**config.mk**
```make
export PLATFORM = asap7
export DESIGN_NAME = standby_bus_arbiter
export DESIGN_NICKNAME = d
export VERILOG_FILES = /design/src/rtl/standby_bus_arbiter.sv
export SDC_FILE = /design/constraint.sdc
export NUM_CORES = 1
export LEC_CHECK = 0
export BUFFER_PORTS_ARGS = -buffer_cell BUFx4_ASAP7_75t_R
export CAP_MARGIN = 0
export CORE_ASPECT_RATIO = 1.75
export CORE_MARGIN = 0.5
export CORE_UTILIZATION = 35
export CORNER = BC
export DETAILED_ROUTE_END_ITERATION = 7
export PLACE_DENSITY = 0.6
export REMOVE_ABC_BUFFERS = 1
export SLEW_MARGIN = 20
export SYNTH_ARGS = -nofsm -noshare
export SYNTH_HDL_FRONTEND = slang
export SYNTH_SLANG_ARGS = --single-unit
```
**constraint.sdc**
```tcl
# times in ps, capacitances in fF
create_clock -name clk_i -period 290 [get_ports clk_i]
set_input_delay 58 -clock clk_i [delete_from_list [all_inputs] [get_ports clk_i]]
set_output_delay 58 -clock clk_i [all_outputs]
set_load 5 [all_outputs]
```
**src/rtl/standby_bus_arbiter.sv**
```systemverilog
`default_nettype none
// ============================================================================
// standby_bus_arbiter: hands the shared SCL/SDA pair to one standby engine,
// switching owner only while the bus is free.    Revision 1.0
// ============================================================================
module standby_bus_arbiter #(
    parameter int IdleCntWidth = 16
) (
    input  logic                    clk_i,
    input  logic                    rst_ni,
    input  logic                    i2c_standby_en_i,
    input  logic                    i3c_standby_en_i,
    input  logic [IdleCntWidth-1:0] bus_idle_cycles_i,
    input  logic                    bus_scl_i,
    input  logic                    bus_sda_i,
    output logic                    bus_scl_o,
    output logic                    bus_sda_o,
    output logic                    i2c_scl_o,
    output logic                    i2c_sda_o,
    input  logic                    i2c_scl_drv_i,
    input  logic                    i2c_sda_drv_i,
    output logic                    i3c_scl_o,
    output logic                    i3c_sda_o,
    input  logic                    i3c_scl_drv_i,
    input  logic                    i3c_sda_drv_i,
    output logic [1:0]              sel_o,
    output logic                    switch_pending_o,
    output logic                    bus_busy_o
);

    // Owner states share their encoding with sel_o so SWITCH can return directly.
    localparam logic [1:0] ST_NONE   = 2'd0;
    localparam logic [1:0] ST_I2C    = 2'd1;
    localparam logic [1:0] ST_I3C    = 2'd2;
    localparam logic [1:0] ST_SWITCH = 2'd3;

    logic [1:0]              state;
    logic [1:0]              sel;
    logic [1:0]              req;
    logic                    scl_q;
    logic                    sda_q;
    logic                    busy;
    logic [IdleCntWidth-1:0] idle_cnt;
    logic                    lines_high;
    logic                    start_cond;
    logic                    stop_cond;
    logic                    bus_free;

    always_comb begin
        req = ST_NONE;
        if (i3c_standby_en_i) begin
            req = ST_I3C;
        end else if (i2c_standby_en_i) begin
            req = ST_I2C;
        end
    end

    assign lines_high = bus_scl_i & bus_sda_i;
    assign start_cond = scl_q & bus_scl_i & sda_q & ~bus_sda_i;
    assign stop_cond  = scl_q & bus_scl_i & ~sda_q & bus_sda_i;
    assign bus_free   = ~busy & lines_high & (idle_cnt >= bus_idle_cycles_i);

    always_ff @(posedge clk_i or negedge rst_ni) begin
        if (!rst_ni) begin
            scl_q    <= 1'b1;
            sda_q    <= 1'b1;
            busy     <= 1'b0;
            idle_cnt <= '0;
        end else begin
            scl_q <= bus_scl_i;
            sda_q <= bus_sda_i;
            if (start_cond) begin
                busy <= 1'b1;
            end else if (stop_cond) begin
                busy <= 1'b0;
            end
            if (!lines_high || start_cond) begin
                idle_cnt <= '0;
            end else if (idle_cnt != {IdleCntWidth{1'b1}}) begin
                idle_cnt <= idle_cnt + 1'b1;
            end
        end
    end

    always_ff @(posedge clk_i or negedge rst_ni) begin
        if (!rst_ni) begin
            state <= ST_NONE;
            sel   <= ST_NONE;
        end else begin
            case (state)
                ST_SWITCH: begin
                    if (req == sel) begin
                        state <= sel;
                    end else if (bus_free) begin
                        sel   <= req;
                        state <= req;
                    end
                end
                default: begin
                    if (req != state) begin
                        state <= ST_SWITCH;
                    end
                end
            endcase
        end
    end

    // The unselected engine sees a released (idle) bus.
    always_comb begin
        bus_scl_o = 1'b1;
        bus_sda_o = 1'b1;
        i2c_scl_o = 1'b1;
        i2c_sda_o = 1'b1;
        i3c_scl_o = 1'b1;
        i3c_sda_o = 1'b1;
        case (sel)
            ST_I2C: begin
                bus_scl_o = i2c_scl_drv_i;
                bus_sda_o = i2c_sda_drv_i;
                i2c_scl_o = bus_scl_i;
                i2c_sda_o = bus_sda_i;
            end
            ST_I3C: begin
                bus_scl_o = i3c_scl_drv_i;
                bus_sda_o = i3c_sda_drv_i;
                i3c_scl_o = bus_scl_i;
                i3c_sda_o = bus_sda_i;
            end
            default: ;
        endcase
    end

    assign sel_o            = sel;
    assign switch_pending_o = (state == ST_SWITCH);
    assign bus_busy_o       = busy;

endmodule
`default_nettype wire

```
# Word-level counts from Yosys, hierarchy flattened
# Index checks and enable logic that the tools add are counted.
# totals
register_bits	23
input_bits	26
output_inout_bits	10
# classes
n_addsub	1
order_cmp	1
eq_ne	7
mux	16
bitwise_logic	12
n_reduce_logical	7
# ops
op	n
$mux W16	2
$add A16 B1 Y16 const B	1
$ge A16 B16 Y1	1
$ne A16 B16 Y1 const B	1
$mux W2	5
$and A1 B1 Y1	8
$mux W1	7
$reduce_bool A2 Y1	3
$eq A2 B2 Y1 const B	2
$not A1 Y1	4
$pmux W1 S2	2
$ne A3 B1 Y1 const B	1
$reduce_and A3 Y1	1
$eq A2 B1 Y1 const B	1
$eq A2 B2 Y1	1
$ne A2 B2 Y1	1
$reduce_and A2 Y1	1
$logic_not A1 Y1	1
$logic_or A1 B1 Y1	1

# Longest topological paths before layout
# Gate-level depths: netlist of run 1.
# logic_depth
depth_word	6
mapped_depth	7
mapped_depth_nobuf	6

# Least setup slack after synthesis of run 1
# No wires, ideal clock.
# synth_timing
path_type	register to register
from	register idle_cnt[1]
to	register idle_cnt[14]
setup_time_ps	14.6
t_arrival_ps	224.5
required_time_ps	275.4
path_slack_ps	50.9
path_stages_with_launch	8
n_path_buf	1
period_less_slack_ps	239.1
cell_sequence	DFFASRHQNx1 OR3x1 BUFx6f OR5x1 OR3x2 OR3x1 XOR2x2 AO21x2
# synth_via
elab_chain_cells	3
word_cells_on_any_way	5
# synth_rtl
item	line	source
start: declaration	43	logic [IdleCntWidth-1:0] idle_cnt;
start signal: assignment	80	idle_cnt <= idle_cnt + 1'b1;
$add A16 B1 Y16	80	
$mux W16	79	end else if (idle_cnt != {IdleCntWidth{1'b1}}) begin
$mux W16	77	if (!lines_high || start_cond) begin
# Several ways; a longest one is shown, not always the timed one. The select of a mux whose other input is x is not followed.
# A chain may end at the register's enable or synchronous reset.

# Worst setup path in the final report of run 1
# layout_timing
from	register idle_cnt[0]
to	register idle_cnt[14]
# Same word-level chain as after synthesis.

==> results of run 1 <==
power groups by stage:
stage / logic, mW / registers (mW) / clock network, mW
global placement: 0.0744 / 0.0923 / 0
detailed placement: 0.0749 / 0.0925 / 0
CTS: 0.0750 / 0.0902 / 0.0674
finish: 0.0744 / 0.0901 / 0.0651
global route: 0.0777 / 0.0905 / 0.0705
floorplan: 0.0469 / 0.0915 / 0
per-layer routing:
metal  global-route usage [%]  vias up
M1                          -      680
M2                       13.5      937
M3                       17.3       70
M4                       1.26       13
M5                       2.65        0
M6                          0        0
M7                          0        -
registers in the layout (all words and copies together), names as in the netlist:
| signal | count |
|---|---|
| bus_busy_o | 1 |
| sda_q | 1 |
| idle_cnt | 16 |
| scl_q | 1 |
| state | 2 |
| sel_o | 2 |
path summary, 6_finish.rpt:
path / endpoint / slack [ps] / from
max: idle_cnt[14] / 37 / idle_cnt[0]
min: sel_o[0] / 23 / rst_ni
max reg2reg: idle_cnt[14] / 37 / idle_cnt[0]
min reg2reg: bus_busy_o / 46 / sda_q
max in group asynchronous: sda_q / 241 / rst_ni
min in group clk_i: scl_q / 25 / bus_scl_i
cells in the final DEF, fill, tap and decap left out, types with 2 or more instances in the layout:
cell type,netlist,final
TIEHIx1_ASAP7_75t_R,1,23
MAJx2_ASAP7_75t_R,4,4
AOI21x1_ASAP7_75t_R,2,2
DFFASRHQNx1_ASAP7_75t_R,23,23
INVx1_ASAP7_75t_R,10,10
OR4x1_ASAP7_75t_R,6,6
XOR2x2_ASAP7_75t_R,5,5
OA21x2_ASAP7_75t_R,8,8
OR2x2_ASAP7_75t_R,7,7
OA22x2_ASAP7_75t_R,5,5
AO21x1_ASAP7_75t_R,9,9
OA211x2_ASAP7_75t_R,3,3
OR5x1_ASAP7_75t_R,4,4
NAND2x1_ASAP7_75t_R,13,13
XNOR2x2_ASAP7_75t_R,11,11
NOR2x1_ASAP7_75t_R,5,5
BUFx4_ASAP7_75t_R,0,38
AND2x2_ASAP7_75t_R,6,6
OR3x1_ASAP7_75t_R,20,20
AND3x1_ASAP7_75t_R,5,5
OAI21x1_ASAP7_75t_R,4,4
kinds of logic after synthesis:
| family | after synthesis |
|---|---|
| AND/OR/NAND/NOR | 72 |
| AO/OA/AOI/OAI | 35 |
| flip-flops | 23 |
| XOR/XNOR | 17 |
| buffers and inverters | 14 |
| adder cells (fa/ha/maj) | 4 |
| other | 1 |
final cells by class:
type	count	area, sq um	area share [%]
Multi-Input combinational cell	128	14.0	46.1
Sequential cell	23	8.72	28.6
Timing Repair Buffer	35	3.57	11.7
Tap cell	80	2.33	7.65
Tie cell	23	1.01	3.30
Inverter	10	0.437	1.43
Clock buffer	4	0.379	1.24
worst max-delay path, stage by stage, from the launching register on:
cell and delay [ps]:
DFFASRHQNx1_ASAP7_75t_R 54, OR3x1_ASAP7_75t_R 42, OR5x1_ASAP7_75t_R 43, OR3x2_ASAP7_75t_R 32, OR3x1_ASAP7_75t_R 28, XOR2x2_ASAP7_75t_R 27, AO21x2_ASAP7_75t_R 14
==> report_table.html, run 1 <==
<table>
<tr><th>Metric</th><th>Value</th></tr>
<tr><th colspan="2">Power and ir drop</th></tr>
<tr><td>Maximum vdd drop</td><td>2000 uV</td></tr>
<tr><td>Power per standard cell area</td><td>7530 nW/um^2</td></tr>
<tr><td>Sequential fraction of design power</td><td>39.2%</td></tr>
<tr><td>Switching power total</td><td>78.8 uW</td></tr>
<tr><td>Internal Power</td><td>151 uW</td></tr>
<tr><td>Total Power</td><td>230 uW</td></tr>
<tr><td>Clock Power Share</td><td>28.3%</td></tr>
<tr><td>Combinational Power Share</td><td>32.4%</td></tr>
<tr><td>Fraction of power spent switching nets</td><td>34.3%</td></tr>
<tr><td>Leak</td><td>17.6 nW</td></tr>
<tr><th colspan="2">Synthesis</th></tr>
<tr><td>Count of warnings emitted by yosys</td><td>1</td></tr>
<tr><td>Part of the Yosys area used for sequential elements</td><td>36.9%</td></tr>
<tr><td>Fraction of the mapped netlist area in simple logic gates</td><td>28.6%</td></tr>
<tr><td>Largest family of logic cells by synthesized area</td><td>simple AND/OR/NAND/NOR gates</td></tr>
<tr><td>Synthesized netlist cell count</td><td>166</td></tr>
<tr><td>Area share of xor/xnor cells in the synthesized design</td><td>11.6%</td></tr>
<tr><td>Adder and majority cell fraction of the synthesized area</td><td>2.22%</td></tr>
<tr><td>Area share of the largest cell type after synthesis</td><td>36.9%</td></tr>
<tr><td>Synthesized flop and latch total</td><td>23</td></tr>
<tr><td>Synth top area cells</td><td>DFFASRHQNx1_ASAP7_75t_R (37%), XNOR2x2_ASAP7_75t_R (7.5%), OR3x1_ASAP7_75t_R (7.4%)</td></tr>
<tr><td>Library cell occupying the most area in the post-synthesis netlist</td><td>DFFASRHQNx1_ASAP7_75t_R</td></tr>
<tr><td>Async SR Flop Fraction</td><td>100%</td></tr>
<tr><td>Cell with the most instances after synthesis</td><td>DFFASRHQNx1_ASAP7_75t_R</td></tr>
<tr><td>Synthesized area per cell</td><td>0.142 sq um</td></tr>
<tr><td>Count of different cell masters after synthesis</td><td>34</td></tr>
<tr><td>Top post-synthesis cells by count</td><td>DFFASRHQNx1_ASAP7_75t_R (23), OR3x1_ASAP7_75t_R (20), NAND2x1_ASAP7_75t_R (13)</td></tr>
<tr><td>Post-synthesis instance area</td><td>23.6 sq um</td></tr>
<tr><td>Dominant register cell in the synthesized netlist</td><td>DFFASRHQNx1_ASAP7_75t_R</td></tr>
<tr><td>Synthesized-area fraction occupied by ao, oa, aoi and oai cells</td><td>17.0%</td></tr>
<tr><th colspan="2">Floorplan</th></tr>
<tr><td>Std-Cell Core Area</td><td>66.5 sq um</td></tr>
<tr><td>Die span in x</td><td>7.21 microns</td></tr>
<tr><td>Die Span Y</td><td>11.9 microns</td></tr>
<tr><td>Area of the die</td><td>85.6 sq um</td></tr>
<tr><td>Placement Rows</td><td>40</td></tr>
<tr><td>I/O pin cnt</td><td>36</td></tr>
<tr><td>Effective utilization at floorplan</td><td>35.6%</td></tr>
<tr><th colspan="2">Drt</th></tr>
<tr><td>Number of design rule violations left after detail routing</td><td>0</td></tr>
<tr><td>Post-route antenna net violation count</td><td>0</td></tr>
<tr><td>Detail-routed via count per cell</td><td>5.61</td></tr>
<tr><td>Uppermost signal routing layer after detailed routing</td><td>M5</td></tr>
<tr><td>Detailed-routed wire length on M3</td><td>262 microns</td></tr>
<tr><td>Final wirelength</td><td>457 microns</td></tr>
<tr><td>M2 WL</td><td>153 microns</td></tr>
<tr><td>Via count</td><td>1700</td></tr>
<tr><td>WL per Instance</td><td>1.51 microns</td></tr>
<tr><td>Total iterations of the first detailed-routing run</td><td>2</td></tr>
<tr><td>Number of DRC markers after the initial detailed-route iteration</td><td>35</td></tr>
<tr><td>WL M4</td><td>31 microns</td></tr>
<tr><th colspan="2">Place</th></tr>
<tr><td>Worst setup slack after placement</td><td>38.8 ps</td></tr>
<tr><td>Port Buffers</td><td>35</td></tr>
<tr><td>Placed insts</td><td>299</td></tr>
<tr><td>DP Area</td><td>30.1 sq um</td></tr>
<tr><td>Detail Placement HPWL</td><td>370 microns</td></tr>
<tr><td>Final weighted congestion of routability-driven global placement</td><td>0.490</td></tr>
<tr><th colspan="2">Min path</th></tr>
<tr><td>Hold WC Path Type</td><td>in2async</td></tr>
<tr><th colspan="2">CTS</th></tr>
<tr><td>Cts-stage hold buffer count</td><td>0</td></tr>
<tr><td>Clock-pin slew of the registers on the worst-case setup and hold paths</td><td>18 ps</td></tr>
<tr><td>H-tree depth</td><td>1</td></tr>
<tr><td>Post-cts repair resize count</td><td>0</td></tr>
<tr><td>Number of setup buffers added after CTS</td><td>0</td></tr>
<tr><td>Buffer depth of the longest clock path</td><td>2</td></tr>
<tr><td>Clock network latency to the later pin of the worst-skew pair</td><td>40 ps</td></tr>
<tr><td>Master cell of the clock root buffer</td><td>BUFx4_ASAP7_75t_R</td></tr>
<tr><td>CTS tree</td><td>done</td></tr>
<tr><td>Clock sink total</td><td>23</td></tr>
<tr><td>Number of buffers created by CTS</td><td>3</td></tr>
<tr><th colspan="2">Run</th></tr>
<tr><td>Max-capacitance violation count</td><td>0</td></tr>
<tr><th colspan="2">Worst setup path</th></tr>
<tr><td>Critical-path maximum fanout</td><td>9</td></tr>
<tr><td>Cells on worst reg2reg path</td><td>6</td></tr>
<tr><td>Worst setup EP type</td><td>flip-flop</td></tr>
<tr><td>Startpoint types</td><td>flip-flop</td></tr>
<tr><td>Class of the most critical setup path</td><td>reg2reg</td></tr>
<tr><td>Data required time of the critical path</td><td>318 ps</td></tr>
<tr><td>Data arrival time of the critical path</td><td>281 ps</td></tr>
<tr><th colspan="2">Final layout</th></tr>
<tr><td>Utilization after layout</td><td>45.9%</td></tr>
<tr><td>Total non-filler cell area in the finished layout</td><td>30.5 sq um</td></tr>
<tr><td>Post-Layout Cell Count</td><td>303</td></tr>
<tr><td>Nets</td><td>250</td></tr>
<tr><td># diodes</td><td>0</td></tr>
<tr><td>Number of fill cells</td><td>385</td></tr>
<tr><td>Ratio of cells with drive above 1 in the final layout</td><td>42.2%</td></tr>
<tr><td>Area overhead of the layout relative to synthesis</td><td>28.9%</td></tr>
<tr><th colspan="2">STA</th></tr>
<tr><td>Final-layout setup total negative slack</td><td>0 ps</td></tr>
<tr><td>Slew headroom</td><td>73.1%</td></tr>
<tr><td>Share of the cycle needed by the critical path after routing</td><td>87.3%</td></tr>
<tr><td>Hold Slack</td><td>22.6 ps</td></tr>
<tr><td>Count of final hold-check violations</td><td>0</td></tr>
<tr><td>Achievable Freq</td><td>3950 MHz</td></tr>
<tr><td>Pins Over Slew Limit</td><td>0</td></tr>
<tr><td>Setup repair after global routing missed its margin</td><td>false</td></tr>
<tr><td>Transition time at the pin with the least slew margin</td><td>86.2 ps</td></tr>
<tr><td>Post-Route Skew</td><td>1.80 ps</td></tr>
<tr><td>Worst-case setup margin in the final layout</td><td>36.9 ps</td></tr>
<tr><td>Clock period minus worst slack</td><td>253 ps</td></tr>
<tr><td>Setup-violating endpoint count in the final report</td><td>0</td></tr>
<tr><th colspan="2">GRT</th></tr>
<tr><td>Global router's overall resource usage</td><td>7.22%</td></tr>
<tr><td>Remaining global-route overflow</td><td>0</td></tr>
<tr><td>Largest net degree at the start of global routing</td><td>24</td></tr>
<tr><td>First-pass GRT wire length</td><td>759 microns</td></tr>
<tr><td>Number of global-route vias before repair</td><td>1740</td></tr>
<tr><th colspan="2">Status</th></tr>
<tr><td>Result of the run</td><td>finished, final reports clean</td></tr>
</table>
(Power assumes the default switching activity.)
==> run 2, diff against run 1 <==
==> constraint.sdc (replaced) <==
# times in ps, capacitances in fF
create_clock -name clk_i -period 280 [get_ports clk_i]
set_input_delay 56 -clock clk_i [delete_from_list [all_inputs] [get_ports clk_i]]
set_output_delay 56 -clock clk_i [all_outputs]
set_load 5 [all_outputs]
==> run 2 against run 1 <==
  * Combinational power is 3.1% higher
  * Utilization grew 0.53 points
  * Flip-flop and latch count stayed put
  * Total power up 4.0%
  * Setup slack got worse by 1.6 ps
  * Sequential power increased by 3.4%
  * Critical path depth unchanged
  * Global-route usage fell by 0.10 points
==> report_table.html, run 2 (synthesis results as in run 1) <==
<table>
<tr><th>Metric</th><th>Value</th></tr>
<tr><th colspan="2">Status</th></tr>
<tr><td>Result of the run</td><td>finished, final reports clean</td></tr>
<tr><th colspan="2">GRT</th></tr>
<tr><td>First-pass GRT wire length</td><td>740 microns (-2.5%)</td></tr>
<tr><td>Global router's overall resource usage</td><td>7.12% (-0.10 points)</td></tr>
<tr><td>Remaining global-route overflow</td><td>0 (unchanged)</td></tr>
<tr><td>Largest net degree at the start of global routing</td><td>24 (unchanged)</td></tr>
<tr><td>Number of global-route vias before repair</td><td>1711 (-1.7%)</td></tr>
<tr><th colspan="2">Drt</th></tr>
<tr><td>Number of DRC markers after the initial detailed-route iteration</td><td>24 (-31%)</td></tr>
<tr><td>Via count</td><td>1707 (+0.41%)</td></tr>
<tr><td>Detail-routed via count per cell</td><td>5.56 (-0.90%)</td></tr>
<tr><td>WL per Instance</td><td>1.48 microns (-2.2%)</td></tr>
<tr><td>Total iterations of the first detailed-routing run</td><td>3 (+1)</td></tr>
<tr><td>Number of design rule violations left after detail routing</td><td>0 (unchanged)</td></tr>
<tr><td>Post-route antenna net violation count</td><td>0 (unchanged)</td></tr>
<tr><td>Final wirelength</td><td>453 microns (-0.88%)</td></tr>
<tr><th colspan="2">Power and ir drop</th></tr>
<tr><td>Internal Power</td><td>156 uW (+3.6%)</td></tr>
<tr><td>Combinational Power Share</td><td>32.1% (-0.3 points)</td></tr>
<tr><td>Leak</td><td>18.2 nW (+3.3%)</td></tr>
<tr><td>Power per standard cell area</td><td>7740 nW/um^2 (+2.8%)</td></tr>
<tr><td>Fraction of power spent switching nets</td><td>34.6% (+0.25 points)</td></tr>
<tr><td>Maximum vdd drop</td><td>1810 uV (-9.8%)</td></tr>
<tr><td>Switching power total</td><td>82.5 uW (+4.7%)</td></tr>
<tr><td>Sequential fraction of design power</td><td>39.0% (-0.2 points)</td></tr>
<tr><td>Clock Power Share</td><td>28.8% (+0.5 points)</td></tr>
<tr><th colspan="2">Worst setup path</th></tr>
<tr><td>Worst setup path start</td><td>idle_cnt[4]</td></tr>
<tr><td>Data required time of the critical path</td><td>308 ps (-11 ps)</td></tr>
<tr><td>Cells on worst reg2reg path</td><td>6 (unchanged)</td></tr>
<tr><td>CP cell instances</td><td>OR3x1 &gt; OR5x1 &gt; OR3x2 &gt; OR3x1 &gt; XOR2x2 &gt; AO21x2</td></tr>
<tr><td>Data arrival time of the critical path</td><td>272 ps (-9 ps)</td></tr>
<tr><td>R2r setup slk</td><td>35 ps (-2 ps)</td></tr>
<tr><td>WP depth</td><td>6 (unchanged)</td></tr>
<tr><td>Reg2Reg Capture Point</td><td>idle_cnt[14]</td></tr>
<tr><td>Class of the most critical setup path</td><td>reg2reg</td></tr>
<tr><td>Worst setup EP type</td><td>flip-flop</td></tr>
<tr><td>Termination of the worst setup path</td><td>idle_cnt[14]</td></tr>
<tr><td>Buffer and inverter count on the worst path</td><td>0 (unchanged)</td></tr>
<tr><td>Reg-to-reg critical path startpoint</td><td>idle_cnt[4]</td></tr>
<tr><td>Slowest library cell on the worst path</td><td>DFFASRHQNx1_ASAP7_75t_R</td></tr>
<tr><td>Critical-path maximum fanout</td><td>5 (-4)</td></tr>
<tr><td>Kind of cell adding the most delay to the critical path</td><td>simple AND/OR/NAND/NOR gates</td></tr>
<tr><td>Maximum single-stage delay on the critical path</td><td>55 ps (about the same)</td></tr>
<tr><td>Worst path most repeated cell</td><td>OR3x1_ASAP7_75t_R</td></tr>
<tr><td>Startpoint types</td><td>flip-flop</td></tr>
<tr><th colspan="2">Final layout</th></tr>
<tr><td>Most flop-heavy register</td><td>idle_cnt</td></tr>
<tr><td>Number of fill cells</td><td>357 (-7.3%)</td></tr>
<tr><td>Total non-filler cell area in the finished layout</td><td>30.8 sq um (+1.1%)</td></tr>
<tr><td>Nets</td><td>254 (+1.6%)</td></tr>
<tr><td>Area overhead of the layout relative to synthesis</td><td>30.4%</td></tr>
<tr><td>Commonest cells after routing, fill and taps aside</td><td>BUFx4_ASAP7_75t_R (38), DFFASRHQNx1_ASAP7_75t_R (23), TIEHIx1_ASAP7_75t_R (23)</td></tr>
<tr><td>Utilization after layout</td><td>46.4% (+0.53 points)</td></tr>
<tr><td>Ratio of cells with drive above 1 in the final layout</td><td>43.2% (+1.0 points)</td></tr>
<tr><td>Footprint of the multi-input gates</td><td>14.0 sq um (unchanged)</td></tr>
<tr><td>Post-Layout Cell Count</td><td>307 (+1.3%)</td></tr>
<tr><td># diodes</td><td>0 (unchanged)</td></tr>
<tr><td>Number of flip-flops under the largest register name</td><td>16 (unchanged)</td></tr>
<tr><td>Flip-flop and latch area</td><td>8.72 sq um (unchanged)</td></tr>
<tr><td>Most common cell after layout, fill and taps aside</td><td>BUFx4_ASAP7_75t_R</td></tr>
<tr><th colspan="2">Floorplan</th></tr>
<tr><td>Die Span Y</td><td>11.9 microns (unchanged)</td></tr>
<tr><td>I/O pin cnt</td><td>36 (unchanged)</td></tr>
<tr><td>Area of the die</td><td>85.6 sq um (unchanged)</td></tr>
<tr><td>Die span in x</td><td>7.21 microns (unchanged)</td></tr>
<tr><td>Placement Rows</td><td>40 (unchanged)</td></tr>
<tr><td>Effective utilization at floorplan</td><td>35.6% (unchanged)</td></tr>
<tr><td>Std-Cell Core Area</td><td>66.5 sq um (unchanged)</td></tr>
<tr><th colspan="2">STA</th></tr>
<tr><td>Pins Over Slew Limit</td><td>0 (unchanged)</td></tr>
<tr><td>Post-Route Skew</td><td>1.93 ps (+0.129 ps)</td></tr>
<tr><td>Final-layout setup total negative slack</td><td>0 ps (unchanged)</td></tr>
<tr><td>Achievable Freq</td><td>4090 MHz (+3.4%)</td></tr>
<tr><td>Setup repair after global routing missed its margin</td><td>false</td></tr>
<tr><td>Setup-violating endpoint count in the final report</td><td>0 (unchanged)</td></tr>
<tr><td>Hold Slack</td><td>21.2 ps (-1.45 ps)</td></tr>
<tr><td>Clock period minus worst slack</td><td>245 ps (-8.41 ps)</td></tr>
<tr><td>Slew headroom</td><td>79.9% (+6.8 points)</td></tr>
<tr><td>Transition time at the pin with the least slew margin</td><td>64.4 ps (-21.9 ps)</td></tr>
<tr><td>Count of final hold-check violations</td><td>0 (unchanged)</td></tr>
<tr><td>Share of the cycle needed by the critical path after routing</td><td>87.4% (+0.12 points)</td></tr>
<tr><th colspan="2">Place</th></tr>
<tr><td>Final weighted congestion of routability-driven global placement</td><td>0.482 (-1.6%)</td></tr>
<tr><td>Port Buffers</td><td>35 (unchanged)</td></tr>
<tr><td>Placed insts</td><td>303 (+1.3%)</td></tr>
<tr><td>Detail Placement HPWL</td><td>368 microns (-0.38%)</td></tr>
<tr><td>DP Area</td><td>30.5 sq um (+1.2%)</td></tr>
<tr><th colspan="2">CTS</th></tr>
<tr><td>Master cell of the clock root buffer</td><td>BUFx4_ASAP7_75t_R</td></tr>
<tr><td>Number of setup buffers added after CTS</td><td>0 (unchanged)</td></tr>
<tr><td>Post-cts repair resize count</td><td>0 (unchanged)</td></tr>
<tr><td>Clock sink total</td><td>23 (unchanged)</td></tr>
<tr><td>H-tree depth</td><td>1 (unchanged)</td></tr>
<tr><td>Clock-pin slew of the registers on the worst-case setup and hold paths</td><td>18 ps (about the same)</td></tr>
<tr><td>Number of buffers created by CTS</td><td>3 (unchanged)</td></tr>
<tr><td>Cts-stage hold buffer count</td><td>0 (unchanged)</td></tr>
<tr><td>Buffer depth of the longest clock path</td><td>2 (unchanged)</td></tr>
<tr><td>Clock network latency to the later pin of the worst-skew pair</td><td>40 ps (about the same)</td></tr>
<tr><td>CTS tree</td><td>done</td></tr>
<tr><th colspan="2">Min path</th></tr>
<tr><td>Hold WC Path Type</td><td>in2async</td></tr>
<tr><th colspan="2">Run</th></tr>
<tr><td>Max-capacitance violation count</td><td>0 (unchanged)</td></tr>
</table>
==> run 2: cell types whose count changed in the layout (fill, tap and decap cells not counted) <==
cell and delta:
BUFx3_ASAP7_75t_R +4
==> run 2: how the worst min path moves through the flow <==
stage                     cells after the start   start          to
final                                         1  rst_ni  bus_busy_o
after global routing                          1  rst_ni  bus_busy_o
after CTS                                     1  rst_ni  bus_busy_o
after detailed placement                      2   sda_q  bus_busy_o
after global placement                        2   sda_q  bus_busy_o
after floorplan                               0  rst_ni       scl_q
==> run 2: per-stage QoR <==
stage          setup slack [ps]  power (mW)
2_1_floorplan              39.6       0.143
3_3_place_gp               40.8       0.173
3_5_place_dp               38.6       0.173
4_1_cts                    35.6       0.241
5_1_grt                    28.2       0.246
6_report                   35.3       0.239
==> run 2: layer usage <==
layer / track usage (%) / vias up / wire length [microns]
M5: 3.27 / 0 / 15
M2: 13.4 / 938 / 156
M3: 16.4 / 66 / 254
M1: - / 688 / -
M4: 1.36 / 15 / 28
M7: 0 / - / 0
M6: 0 / 0 / 0
==> run 2: power by group through the flow <==
stage | Sequential (mW) | Combinational (mW) | Clock [mW]
after floorplan | 0.0948 | 0.0486 | 0
after global placement | 0.0959 | 0.0767 | 0
after detailed placement | 0.0957 | 0.0771 | 0
after CTS | 0.0933 | 0.0772 | 0.0709
after global routing | 0.0935 | 0.0795 | 0.0732
final | 0.0932 | 0.0767 | 0.0688
==> run 2: worst reg2reg max path: stages, from the launching register on <==
cell and delay [ps]:
DFFASRHQNx1_ASAP7_75t_R 55, OR3x1_ASAP7_75t_R 34, OR5x1_ASAP7_75t_R 42, OR3x2_ASAP7_75t_R 32
OR3x1_ASAP7_75t_R 28, XOR2x2_ASAP7_75t_R 27, AO21x2_ASAP7_75t_R 14
==> run 2: final cells by class <==
type,instances,area share (%)
repair buffers,39,12.7
inverters,10,1.42
flip-flops and latches,23,28.3
well taps,80,7.57
clock buffers,4,1.23
multi-input cells,128,45.5
tie cells,23,3.26
